**src/rtl/axil_ctrl_initiator_pkg.sv**
```systemverilog
// rtl/axil_ctrl_initiator_pkg.sv - shared widths, AXI response codes and FSM state encoding
package axil_ctrl_initiator_pkg;

    localparam int AXI_ADDR_BITS  = 64;
    localparam int AXIL_DATA_BITS = 64;

    localparam logic [1:0] AXI_RESP_OKAY   = 2'b00;
    localparam logic [1:0] AXI_RESP_SLVERR = 2'b10;

    localparam logic [2:0] ST_IDLE    = 3'd0;
    localparam logic [2:0] ST_WR_REQ  = 3'd1;
    localparam logic [2:0] ST_WR_RESP = 3'd2;
    localparam logic [2:0] ST_RD_REQ  = 3'd3;
    localparam logic [2:0] ST_RD_RESP = 3'd4;
    localparam logic [2:0] ST_RSP     = 3'd5;

endpackage

```
**src/rtl/axil_ctrl_initiator_if.sv**
```systemverilog
// rtl/axil_ctrl_initiator_if.sv - AXI4-Lite control bus with master/slave views
interface axil_ctrl_initiator_if;
    import axil_ctrl_initiator_pkg::*;

    logic [AXI_ADDR_BITS-1:0]    awaddr;
    logic [2:0]                  awprot;
    logic                        awvalid;
    logic                        awready;
    logic [AXIL_DATA_BITS-1:0]   wdata;
    logic [AXIL_DATA_BITS/8-1:0] wstrb;
    logic                        wvalid;
    logic                        wready;
    logic [1:0]                  bresp;
    logic                        bvalid;
    logic                        bready;
    logic [AXI_ADDR_BITS-1:0]    araddr;
    logic [2:0]                  arprot;
    logic                        arvalid;
    logic                        arready;
    logic [AXIL_DATA_BITS-1:0]   rdata;
    logic [1:0]                  rresp;
    logic                        rvalid;
    logic                        rready;

    modport master (
        output awaddr, awprot, awvalid, input awready,
        output wdata, wstrb, wvalid, input wready,
        input  bresp, bvalid, output bready,
        output araddr, arprot, arvalid, input arready,
        input  rdata, rresp, rvalid, output rready
    );

    modport slave (
        input  awaddr, awprot, awvalid, output awready,
        input  wdata, wstrb, wvalid, output wready,
        output bresp, bvalid, input bready,
        input  araddr, arprot, arvalid, output arready,
        output rdata, rresp, rvalid, input rready
    );

endinterface

```
**src/rtl/axil_ctrl_initiator.sv**
```systemverilog
// rtl/axil_ctrl_initiator.sv - single-outstanding AXI4-Lite command initiator with B/R timeout and drain
module axil_ctrl_initiator
    import axil_ctrl_initiator_pkg::*;
#(
    parameter int TIMEOUT_CYCLES = 1024
) (
    input  logic                        aclk,
    input  logic                        areset,
    input  logic                        req_valid,
    output logic                        req_ready,
    input  logic                        req_wr,
    input  logic [AXI_ADDR_BITS-1:0]    req_addr,
    input  logic [AXIL_DATA_BITS-1:0]   req_wdata,
    input  logic [AXIL_DATA_BITS/8-1:0] req_wstrb,
    output logic                        rsp_valid,
    input  logic                        rsp_ready,
    output logic [AXIL_DATA_BITS-1:0]   rsp_rdata,
    output logic [1:0]                  rsp_resp,
    output logic                        rsp_timeout,
    output logic                        busy,
    axil_ctrl_initiator_if.master       m_axi_ctrl
);

    localparam logic [15:0] TIMEOUT_LAST = 16'(TIMEOUT_CYCLES - 1);

    logic [2:0]                  state;
    logic                        aw_done;
    logic                        w_done;
    logic                        drain_b;
    logic                        drain_r;
    logic [15:0]                 tmo_cnt;
    logic [AXI_ADDR_BITS-1:0]    addr_q;
    logic [AXIL_DATA_BITS-1:0]   wdata_q;
    logic [AXIL_DATA_BITS/8-1:0] wstrb_q;

    logic aw_hs;
    logic w_hs;
    logic b_hs;
    logic ar_hs;
    logic r_hs;

    // Bus outputs decode registered state only, so they change one cycle after capture.
    assign m_axi_ctrl.awaddr  = addr_q;
    assign m_axi_ctrl.awprot  = 3'b000;
    assign m_axi_ctrl.awvalid = (state == ST_WR_REQ) && !aw_done;
    assign m_axi_ctrl.wdata   = wdata_q;
    assign m_axi_ctrl.wstrb   = wstrb_q;
    assign m_axi_ctrl.wvalid  = (state == ST_WR_REQ) && !w_done;
    assign m_axi_ctrl.bready  = (state == ST_WR_RESP) || drain_b;
    assign m_axi_ctrl.araddr  = addr_q;
    assign m_axi_ctrl.arprot  = 3'b000;
    assign m_axi_ctrl.arvalid = (state == ST_RD_REQ);
    assign m_axi_ctrl.rready  = (state == ST_RD_RESP) || drain_r;

    assign aw_hs = m_axi_ctrl.awvalid && m_axi_ctrl.awready;
    assign w_hs  = m_axi_ctrl.wvalid  && m_axi_ctrl.wready;
    assign b_hs  = m_axi_ctrl.bvalid  && m_axi_ctrl.bready;
    assign ar_hs = m_axi_ctrl.arvalid && m_axi_ctrl.arready;
    assign r_hs  = m_axi_ctrl.rvalid  && m_axi_ctrl.rready;

    assign req_ready = (state == ST_IDLE) && !drain_b && !drain_r;
    assign rsp_valid = (state == ST_RSP);
    assign busy      = (state != ST_IDLE) || drain_b || drain_r;

    always_ff @(posedge aclk or posedge areset) begin
        if (areset) begin
            state       <= ST_IDLE;
            aw_done     <= 1'b0;
            w_done      <= 1'b0;
            drain_b     <= 1'b0;
            drain_r     <= 1'b0;
            tmo_cnt     <= 16'd0;
            addr_q      <= '0;
            wdata_q     <= '0;
            wstrb_q     <= '0;
            rsp_rdata   <= '0;
            rsp_resp    <= AXI_RESP_OKAY;
            rsp_timeout <= 1'b0;
        end else begin
            // A response arriving after its timeout is accepted and thrown away.
            if (drain_b && b_hs) drain_b <= 1'b0;
            if (drain_r && r_hs) drain_r <= 1'b0;

            case (state)
                ST_IDLE: begin
                    if (req_valid && req_ready) begin
                        addr_q  <= req_addr;
                        wdata_q <= req_wdata;
                        wstrb_q <= req_wstrb;
                        aw_done <= 1'b0;
                        w_done  <= 1'b0;
                        state   <= req_wr ? ST_WR_REQ : ST_RD_REQ;
                    end
                end
                ST_WR_REQ: begin
                    if (aw_hs) aw_done <= 1'b1;
                    if (w_hs)  w_done  <= 1'b1;
                    if ((aw_done || aw_hs) && (w_done || w_hs)) begin
                        tmo_cnt <= 16'd0;
                        state   <= ST_WR_RESP;
                    end
                end
                ST_WR_RESP: begin
                    // Handshake takes priority over the terminal count.
                    if (b_hs) begin
                        rsp_resp    <= m_axi_ctrl.bresp;
                        rsp_rdata   <= '0;
                        rsp_timeout <= 1'b0;
                        state       <= ST_RSP;
                    end else if (tmo_cnt == TIMEOUT_LAST) begin
                        rsp_resp    <= AXI_RESP_SLVERR;
                        rsp_rdata   <= '0;
                        rsp_timeout <= 1'b1;
                        drain_b     <= 1'b1;
                        state       <= ST_RSP;
                    end else begin
                        tmo_cnt <= tmo_cnt + 16'd1;
                    end
                end
                ST_RD_REQ: begin
                    if (ar_hs) begin
                        tmo_cnt <= 16'd0;
                        state   <= ST_RD_RESP;
                    end
                end
                ST_RD_RESP: begin
                    if (r_hs) begin
                        rsp_resp    <= m_axi_ctrl.rresp;
                        rsp_rdata   <= m_axi_ctrl.rdata;
                        rsp_timeout <= 1'b0;
                        state       <= ST_RSP;
                    end else if (tmo_cnt == TIMEOUT_LAST) begin
                        rsp_resp    <= AXI_RESP_SLVERR;
                        rsp_rdata   <= '0;
                        rsp_timeout <= 1'b1;
                        drain_r     <= 1'b1;
                        state       <= ST_RSP;
                    end else begin
                        tmo_cnt <= tmo_cnt + 16'd1;
                    end
                end
                ST_RSP: begin
                    if (rsp_ready) state <= ST_IDLE;
                end
                default: state <= ST_IDLE;
            endcase
        end
    end

endmodule

```
**src/flat_wrapper.sv**
```systemverilog
// flat-port wrapper written by rule: the top's interface ports become plain ports
module axil_ctrl_initiator_flat import axil_ctrl_initiator_pkg::*;
#(
    parameter int TIMEOUT_CYCLES = 1024
)
  (aclk, areset, req_valid, req_ready, req_wr, req_addr, req_wdata, req_wstrb, rsp_valid, rsp_ready, rsp_rdata, rsp_resp, rsp_timeout, busy, m_axi_ctrl_awaddr, m_axi_ctrl_awprot, m_axi_ctrl_awvalid, m_axi_ctrl_awready, m_axi_ctrl_wdata, m_axi_ctrl_wstrb, m_axi_ctrl_wvalid, m_axi_ctrl_wready, m_axi_ctrl_bresp, m_axi_ctrl_bvalid, m_axi_ctrl_bready, m_axi_ctrl_araddr, m_axi_ctrl_arprot, m_axi_ctrl_arvalid, m_axi_ctrl_arready, m_axi_ctrl_rdata, m_axi_ctrl_rresp, m_axi_ctrl_rvalid, m_axi_ctrl_rready);
  axil_ctrl_initiator_if m_axi_ctrl_i ();
  input  logic aclk;
  input  logic areset;
  input  logic req_valid;
  output logic req_ready;
  input  logic req_wr;
  input  logic [AXI_ADDR_BITS-1:0] req_addr;
  input  logic [AXIL_DATA_BITS-1:0] req_wdata;
  input  logic [AXIL_DATA_BITS/8-1:0] req_wstrb;
  output logic rsp_valid;
  input  logic rsp_ready;
  output logic [AXIL_DATA_BITS-1:0] rsp_rdata;
  output logic [1:0] rsp_resp;
  output logic rsp_timeout;
  output logic busy;
  output wire logic [$bits(m_axi_ctrl_i.awaddr)-1:0] m_axi_ctrl_awaddr;
  output wire logic [$bits(m_axi_ctrl_i.awprot)-1:0] m_axi_ctrl_awprot;
  output wire logic [$bits(m_axi_ctrl_i.awvalid)-1:0] m_axi_ctrl_awvalid;
  input wire logic [$bits(m_axi_ctrl_i.awready)-1:0] m_axi_ctrl_awready;
  output wire logic [$bits(m_axi_ctrl_i.wdata)-1:0] m_axi_ctrl_wdata;
  output wire logic [$bits(m_axi_ctrl_i.wstrb)-1:0] m_axi_ctrl_wstrb;
  output wire logic [$bits(m_axi_ctrl_i.wvalid)-1:0] m_axi_ctrl_wvalid;
  input wire logic [$bits(m_axi_ctrl_i.wready)-1:0] m_axi_ctrl_wready;
  input wire logic [$bits(m_axi_ctrl_i.bresp)-1:0] m_axi_ctrl_bresp;
  input wire logic [$bits(m_axi_ctrl_i.bvalid)-1:0] m_axi_ctrl_bvalid;
  output wire logic [$bits(m_axi_ctrl_i.bready)-1:0] m_axi_ctrl_bready;
  output wire logic [$bits(m_axi_ctrl_i.araddr)-1:0] m_axi_ctrl_araddr;
  output wire logic [$bits(m_axi_ctrl_i.arprot)-1:0] m_axi_ctrl_arprot;
  output wire logic [$bits(m_axi_ctrl_i.arvalid)-1:0] m_axi_ctrl_arvalid;
  input wire logic [$bits(m_axi_ctrl_i.arready)-1:0] m_axi_ctrl_arready;
  input wire logic [$bits(m_axi_ctrl_i.rdata)-1:0] m_axi_ctrl_rdata;
  input wire logic [$bits(m_axi_ctrl_i.rresp)-1:0] m_axi_ctrl_rresp;
  input wire logic [$bits(m_axi_ctrl_i.rvalid)-1:0] m_axi_ctrl_rvalid;
  output wire logic [$bits(m_axi_ctrl_i.rready)-1:0] m_axi_ctrl_rready;
  assign m_axi_ctrl_awaddr = m_axi_ctrl_i.awaddr;
  assign m_axi_ctrl_awprot = m_axi_ctrl_i.awprot;
  assign m_axi_ctrl_awvalid = m_axi_ctrl_i.awvalid;
  assign m_axi_ctrl_i.awready = m_axi_ctrl_awready;
  assign m_axi_ctrl_wdata = m_axi_ctrl_i.wdata;
  assign m_axi_ctrl_wstrb = m_axi_ctrl_i.wstrb;
  assign m_axi_ctrl_wvalid = m_axi_ctrl_i.wvalid;
  assign m_axi_ctrl_i.wready = m_axi_ctrl_wready;
  assign m_axi_ctrl_i.bresp = m_axi_ctrl_bresp;
  assign m_axi_ctrl_i.bvalid = m_axi_ctrl_bvalid;
  assign m_axi_ctrl_bready = m_axi_ctrl_i.bready;
  assign m_axi_ctrl_araddr = m_axi_ctrl_i.araddr;
  assign m_axi_ctrl_arprot = m_axi_ctrl_i.arprot;
  assign m_axi_ctrl_arvalid = m_axi_ctrl_i.arvalid;
  assign m_axi_ctrl_i.arready = m_axi_ctrl_arready;
  assign m_axi_ctrl_i.rdata = m_axi_ctrl_rdata;
  assign m_axi_ctrl_i.rresp = m_axi_ctrl_rresp;
  assign m_axi_ctrl_i.rvalid = m_axi_ctrl_rvalid;
  assign m_axi_ctrl_rready = m_axi_ctrl_i.rready;
  axil_ctrl_initiator #(.TIMEOUT_CYCLES(TIMEOUT_CYCLES)) u_core (.aclk(aclk), .areset(areset), .req_valid(req_valid), .req_ready(req_ready), .req_wr(req_wr), .req_addr(req_addr), .req_wdata(req_wdata), .req_wstrb(req_wstrb), .rsp_valid(rsp_valid), .rsp_ready(rsp_ready), .rsp_rdata(rsp_rdata), .rsp_resp(rsp_resp), .rsp_timeout(rsp_timeout), .busy(busy), .m_axi_ctrl(m_axi_ctrl_i));
endmodule
```
**config.mk**
```make
export PLATFORM = asap7
export DESIGN_NAME = axil_ctrl_initiator_flat
export DESIGN_NICKNAME = d
export VERILOG_FILES = /design/src/rtl/axil_ctrl_initiator_pkg.sv /design/src/rtl/axil_ctrl_initiator_if.sv /design/src/rtl/axil_ctrl_initiator.sv /design/src/flat_wrapper.sv
export SDC_FILE = /design/constraint.sdc
export NUM_CORES = 1
export LEC_CHECK = 0
export BUFFER_PORTS_ARGS = -buffer_cell BUFx2_ASAP7_75t_R
export CAP_MARGIN = 20
export CORE_UTILIZATION = 43
export CORNER = TC
export CTS_BUF_LIST = BUFx2_ASAP7_75t_R BUFx4_ASAP7_75t_R BUFx8_ASAP7_75t_R
export CTS_CLUSTER_DIAMETER = 20
export CTS_CLUSTER_SIZE = 25
export DETAILED_ROUTE_END_ITERATION = 12
export GPL_TIMING_DRIVEN = 1
export PLACE_DENSITY = 0.72
export SYNTH_ARGS = -nofsm -noshare
export SYNTH_HDL_FRONTEND = slang
export SYNTH_SLANG_ARGS = --single-unit
```
**constraint.sdc**
```tcl
# times in ps, capacitances in fF
create_clock -name aclk -period 1600 [get_ports aclk]
set_clock_uncertainty 5 [all_clocks]
set_input_delay 240 -clock aclk [delete_from_list [all_inputs] [get_ports aclk]]
set_output_delay 240 -clock aclk [all_outputs]
set_load 3 [all_outputs]
```
==> results.sh, run 1 <==
export IMPL_powerDensity_mw_per_mm2=4340
export IMPL_tns_ps=0
export IMPL_leakage_uw=0.129
export IMPL_fmax_mhz=1270
export IMPL_ant_nets=0
export IMPL_post_cts_setup_buffers=0
export IMPL_yosys_warnings=1
export IMPL_cts_tree="built"
export IMPL_slowest_delay_ps=123
export IMPL_whs_endpoint="u_core.tmo_cnt[3]$_DFFE_PP0P_"
export IMPL_fin_util_pct=55.2
export IMPL_netlist_instances=1089
export IMPL_cts_hold_buf=0
export IMPL_crit_path_cell_trace="AND5x1, BUFx6f, NAND2x1, BUFx3, BUFx3, OA21x2"
export IMPL_rr_worst_depth=6
export IMPL_routabilityCongestion=0.587
export IMPL_min_path_cells=1
export IMPL_io_pins=495
export IMPL_finalHoldViolations=0
export IMPL_grt_use_total_pct=10.9
export IMPL_setup_viol=0
export IMPL_fin_crit_sh_pct=49.2
export IMPL_initial_core_util_pct=43.4
export IMPL_cp_arrival_ps=854
export IMPL_drtPass1Iterations=4
export IMPL_outcome="finished with violations"
export IMPL_max_cap_viol_count=0
export IMPL_worstPathBufferInverterCount=3
export IMPL_synth_seq_cells=226
export IMPL_layout_nets=1898
export IMPL_cts_repair_resized=0
export IMPL_via_per_inst=6.93
export IMPL_ys_types=37
export IMPL_cts_inserted_buffers=13
export IMPL_end_kind="flop"
export IMPL_regArea_um2=85.7
export IMPL_ys_seq_area_share_pct=54.9
export IMPL_crit_type="flop to flop"
export IMPL_vias=12600
export IMPL_placed_area_um2=196
export IMPL_worstPathRequired_ps=1667
export IMPL_clk_pin_slew_ps=26
export IMPL_grt_max_degree=104
export IMPL_timing_rr_start="u_core.state[2]$_DFFE_PP0P_"
export IMPL_n_antenna_cell=0
export IMPL_slowest_stage="AND5x1"
export IMPL_rsz0062_at_grt="no"
export IMPL_finalNonFillerCells=1825
export IMPL_die_h_um=21.0
export IMPL_fp_dieW_um=21.0
export IMPL_fill_cells=1917
export IMPL_cts_sinks=226
export IMPL_tightest_slew_ps=327
export IMPL_drt_iter0_markers=484
export IMPL_post_dp_hpwl_mm=3.06
export IMPL_design_area_um2=198
export IMPL_async_flop_share_pct=100
export IMPL_crit_top_cell="BUFx3"
export IMPL_port_buffer_count=488
export IMPL_relSlewSlack_pct=-2.33
export IMPL_syn_area_um2=156
export IMPL_min_from="u_core.tmo_cnt[3]$_DFFE_PP0P_"
export IMPL_core_um2=359
export IMPL_avgSynthCellArea_um2=0.143
export IMPL_drc_errors=0
export IMPL_clock_latency_ps=92
export IMPL_finalWirelength_mm=4.18
export IMPL_layout_min_cycle_time_ps=787
export IMPL_root_buffer="BUFx4"
export IMPL_wl_per_cell_um=2.29
export IMPL_drive_gt1_share_pct=40.7
export IMPL_violations="slew limit"
export IMPL_peakVddDrop_v=0.00136
export IMPL_htreeDepth=1
export IMPL_dp_cells=1809
export IMPL_critPathLaunchType="flop"
export IMPL_overflow=0
export IMPL_maxSlewViolCount=14
export IMPL_ff2ff_setup_slack_ps=813
export IMPL_timing_rr_end="u_core.m_axi_ctrl.wdata[2]$_DFFE_PP0P_"
export IMPL_crit_fanout=103
export IMPL_area_growth_pct=27.1
export IMPL_core_rowCount=70
export IMPL_dieArea_um2=443
export IMPL_grt_pass1_vias=11600
export IMPL_grt_pass1_wl_mm=6.18
export IMPL_hold_class="flop to flop"
export IMPL_clk_path_buf_depth=3
export IMPL_multi_input_area_um2=49.2
export IMPL_synth_ff_type="DFFASRHQNx1"
export IMPL_crit_family="buffers and inverters"
==> layout make-up <==
cell class / count / share of cell area [%]
Inverter: 234 / 5.18
Clock buffer: 14 / 1.07
Clock inverter: 2 / 0.257
Multi-Input combinational cell: 482 / 24.8
Tie cell: 232 / 5.12
Timing Repair Buffer: 495 / 18.3
Sequential cell: 226 / 43.2
Tap cell: 140 / 2.06
==> per-stage QoR <==
step	power, uW	hold WS [ps]	setup WS [ps]
global route	891	59.6	813
finish	860	55.9	813
global placement	782	57.2	952
detailed placement	787	57.4	940
floorplan	675	52.9	733
CTS	864	56.6	931
==> logic make-up after synthesis <==
group / Yosys count / share of synthesized area [%]
AO/OA/AOI/OAI: 391 / 25.9
buffers and inverters: 379 / 13.5
flip-flops: 226 / 54.9
AND/OR/NAND/NOR: 90 / 5.52
other: 2 / 0.0561
XOR/XNOR: 1 / 0.103
==> cells in the mapped netlist (5+ instances only) <==
cell	instances	area share [%]
AND2x2	12	0.67
OA211x2	5	0.37
NOR2x1	5	0.28
DFFASRHQNx1	226	55
AOI22x1	5	0.47
OA21x2	143	9.4
OR4x1	6	0.39
INVx1	234	6.6
BUFx2	140	6.5
NAND2x1	15	0.84
AND3x1	15	0.84
OR3x1	16	0.90
AO32x1	69	5.2
AO21x1	145	8.1
==> report_power, final <==
group / total (uW) / internal, uW / switching (uW)
clock network: 79.6 / 27.1 / 52.5
registers: 280 / 255 / 24.6
logic: 500 / 222 / 278
==> metal layers <==
layer	wire length (um)	part of all wire, %	global-route usage (%)
M7	0	0	0
M6	0	0	0
M5	438	10	5.87
M4	587	14	3.63
M3	1850	44	20.0
M2	1300	31	24.6
==> cell usage in the layout (no fill, tap or decap), types with 2 or more instances in the layout <==
master	n
OA211x2	5
AO211x2	2
AND3x1	15
AND4x1	4
DFFASRHQNx1	226
AO22x1	2
AOI21x1	4
OA21x2	143
BUFx3	7
AO21x2	2
OR3x1	16
BUFx4	3
INVx1	233
AO31x2	3
OR4x1	6
NAND2x1	15
AND2x2	12
AOI22x1	5
NAND3x1	3
TIELOx1	6
AND5x1	4
OAI21x1	3
TIEHIx1	226
AO32x1	69
AO21x1	145
BUFx2	488
NOR2x1	5
AO221x1	4
BUFx8	10
OR2x2	4
OR5x1	4
==> state kept, by name, summed over array words and instances, names as in the netlist <==
name,cells
u_core.rsp_rdata,64
u_core.m_axi_ctrl.wdata,64
u_core.drain_r,1
u_core.m_axi_ctrl.araddr,64
u_core.rsp_timeout,1
u_core.tmo_cnt,16
u_core.drain_b,1
u_core.m_axi_ctrl.wstrb,8
u_core.rsp_resp,2
u_core.state,3
u_core.aw_done,1
u_core.w_done,1
==> worst register-to-register path: stages, from the launching register on <==
cell         delay [ps]
DFFASRHQNx1         108
AND5x1              124
BUFx6f               74
NAND2x1             164
BUFx3                95
BUFx3               116
OA21x2               86
==> how the worst max path moves through the flow <==
stage,from,to,slack [ps],cells after the start
after global routing,u_core.state[2]$_DFFE_PP0P_,u_core.m_axi_ctrl.wdata[2]$_DFFE_PP0P_,813,6
after floorplan,areset,u_core.aw_done$_DFFE_PP0P_,733,1
after detailed placement,u_core.state[2]$_DFFE_PP0P_,u_core.m_axi_ctrl.araddr[15]$_DFFE_PP0P_,940,6
after CTS,u_core.state[2]$_DFFE_PP0P_,req_ready,931,2
after global placement,u_core.state[2]$_DFFE_PP0P_,u_core.m_axi_ctrl.wdata[49]$_DFFE_PP0P_,952,6
final,u_core.state[2]$_DFFE_PP0P_,u_core.m_axi_ctrl.wdata[2]$_DFFE_PP0P_,813,6
Note: power is estimated with default switching activity, not from simulation.
==> inputs of run 2 (changes only) <==
--- a/config.mk
+++ b/config.mk
@@ -14,7 +14,7 @@
 export CTS_CLUSTER_SIZE = 25
 export DETAILED_ROUTE_END_ITERATION = 12
 export GPL_TIMING_DRIVEN = 1
-export PLACE_DENSITY = 0.72
+export PLACE_DENSITY = 0.75
 export SYNTH_ARGS = -nofsm -noshare
 export SYNTH_HDL_FRONTEND = slang
 export SYNTH_SLANG_ARGS = --single-unit
==> constraint.sdc (replaced) <==
# times in ps, capacitances in fF
create_clock -name aclk -period 650 [get_ports aclk]
set_clock_uncertainty 5 [all_clocks]
set_input_delay 97.5 -clock aclk [delete_from_list [all_inputs] [get_ports aclk]]
set_output_delay 97.5 -clock aclk [all_outputs]
set_load 3 [all_outputs]
==> results.sh, run 2 (synthesis results as in run 1) <==
export IMPL_outcome="complete, no violations"
export IMPL_cts_sinks=226
export IMPL_layout_min_cycle_time_ps=495
export IMPL_final_common_cell="BUFx2"
export IMPL_finalHoldViolations=0
export IMPL_ant_nets=0
export IMPL_drt_m2_wl_mm=1.29
export IMPL_wl_m4_um=607
export IMPL_multi_input_area_um2=49.2
export IMPL_dieArea_um2=443
export IMPL_rsz0062_at_grt="no"
export IMPL_drtPass1Iterations=4
export IMPL_end_kind="flop"
export IMPL_fp_dieW_um=21.0
export IMPL_cts_repair_resized=0
export IMPL_grt_pass1_wl_mm=6.16
export IMPL_initial_core_util_pct=43.4
export IMPL_port_buffer_count=488
export IMPL_wl_per_cell_um=2.30
export IMPL_dp_cells=1808
export IMPL_max_cap_viol_count=0
export IMPL_clk_pin_slew_ps=33
export IMPL_tns_ps=0
export IMPL_worstPathRequired_ps=728
export IMPL_timing_rr_start="u_core.state[2]$_DFFE_PP0P_"
export IMPL_routabilityCongestion=0.585
export IMPL_root_buffer="BUFx4"
export IMPL_fin_util_pct=55.4
export IMPL_top_layer="M5"
export IMPL_place_ws_ps=238
export IMPL_finalNonFillerCells=1825
export IMPL_drc_errors=0
export IMPL_worstSetupStartpoint="u_core.state[2]$_DFFE_PP0P_"
export IMPL_min_from="req_wdata[13]"
export IMPL_regArea_um2=85.7
export IMPL_crit_type="flop to flop"
export IMPL_fmax_mhz=2020
export IMPL_grt_pass1_vias=11400
export IMPL_grt_use_total_pct=10.8
export IMPL_area_growth_pct=27.6
export IMPL_overflow=0
export IMPL_clk_path_buf_depth=3
export IMPL_post_cts_setup_buffers=0
export IMPL_most_common_layout_cells="BUFx2, INVx1, DFFASRHQNx1, TIEHIx1, AO21x1"
export IMPL_cts_tree="built"
export IMPL_cts_hold_buf=0
export IMPL_cp_arrival_ps=572
export IMPL_core_um2=359
export IMPL_leakage_uw=0.130
export IMPL_die_h_um=21.0
export IMPL_grt_max_degree=139
export IMPL_clock_latency_ps=93
export IMPL_layout_nets=1898
export IMPL_core_rowCount=70
export IMPL_vias=12700
export IMPL_m3WireLength_mm=1.86
export IMPL_hold_class="input port to flop"
export IMPL_htreeDepth=1
export IMPL_powerDensity_mw_per_mm2=10700
export IMPL_finalPower_uw=2120
export IMPL_post_dp_hpwl_mm=3.12
export IMPL_via_per_inst=6.96
export IMPL_finalWirelength_mm=4.19
export IMPL_io_pins=495
export IMPL_crit_fanout=93
export IMPL_layout_setup_ws_ps=155
export IMPL_drive_gt1_share_pct=40.7
export IMPL_tightest_slew_ps=300
export IMPL_cts_inserted_buffers=13
export IMPL_critPathLaunchType="flop"
export IMPL_n_antenna_cell=0
export IMPL_fill_cells=1936
export IMPL_maxSlewViolCount=0
export IMPL_peakVddDrop_v=0.00260
export IMPL_relSlewSlack_pct=6.20
export IMPL_setup_viol=0
export IMPL_drt_iter0_markers=441
export IMPL_fin_crit_sh_pct=76.1
[run 2: cell types whose count changed in the layout (fill, tap and decap cells not counted)]
cell    delta
BUFx10     +2
BUFx24     +1
BUFx6f     +1
BUFx3      -4
INVx6      +1
INVx4      -1
[run 2: worst max-delay path, stage by stage (launching register included)]
cell	delay, ps
DFFASRHQNx1	111
AND5x1	121
NAND2x1	35
BUFx10	45
BUFx24	40
OA21x2	57
[run 2: layout make-up]
cell class                      instances  area share, %
Tie cell                              232           5.10
Timing Repair Buffer                  495           18.6
Tap cell                              140           2.05
Clock inverter                          2          0.257
Sequential cell                       226           43.1
Inverter                              234           5.18
Multi-Input combinational cell        482           24.7
Clock buffer                           14           1.07
[run 2: final timing paths]
check,endpoint,slack (ps),cells past startpoint
max,u_core.m_axi_ctrl.wstrb[6]$_DFFE_PP0P_,155,5
min,u_core.m_axi_ctrl.wdata[13]$_DFFE_PP0P_,16,2
max reg2reg,u_core.m_axi_ctrl.wstrb[6]$_DFFE_PP0P_,155,5
min reg2reg,u_core.rsp_resp[1]$_DFFE_PP0P_,55,1
max in group asynchronous,u_core.m_axi_ctrl.araddr[12]$_DFFE_PP0P_,367,3
min in group asynchronous,u_core.m_axi_ctrl.araddr[7]$_DFFE_PP0P_,23,2
[run 2: per-stage QoR]
step	instance area, um^2	hold WS (ps)
final	199	15.9
after global routing	199	8.95
after CTS	198	13.0
after detailed placement	196	57.0
after global placement	196	56.6
after floorplan	166	52.9
[run 2: power by group]
group	switching, uW	internal, uW	leakage [uW]	total, uW
registers	60.5	628	0.0395	689
logic	688	553	0.0874	1240
clock network	129	66.7	0.00331	196
[run 2: metal layers]
layer  vias up  GRT usage (%)
M1        4481              -
M2        6671           24.2
M3        1160           20.1
M4         384           3.87
M5           0           5.67
M6           0              0
M7           -              0
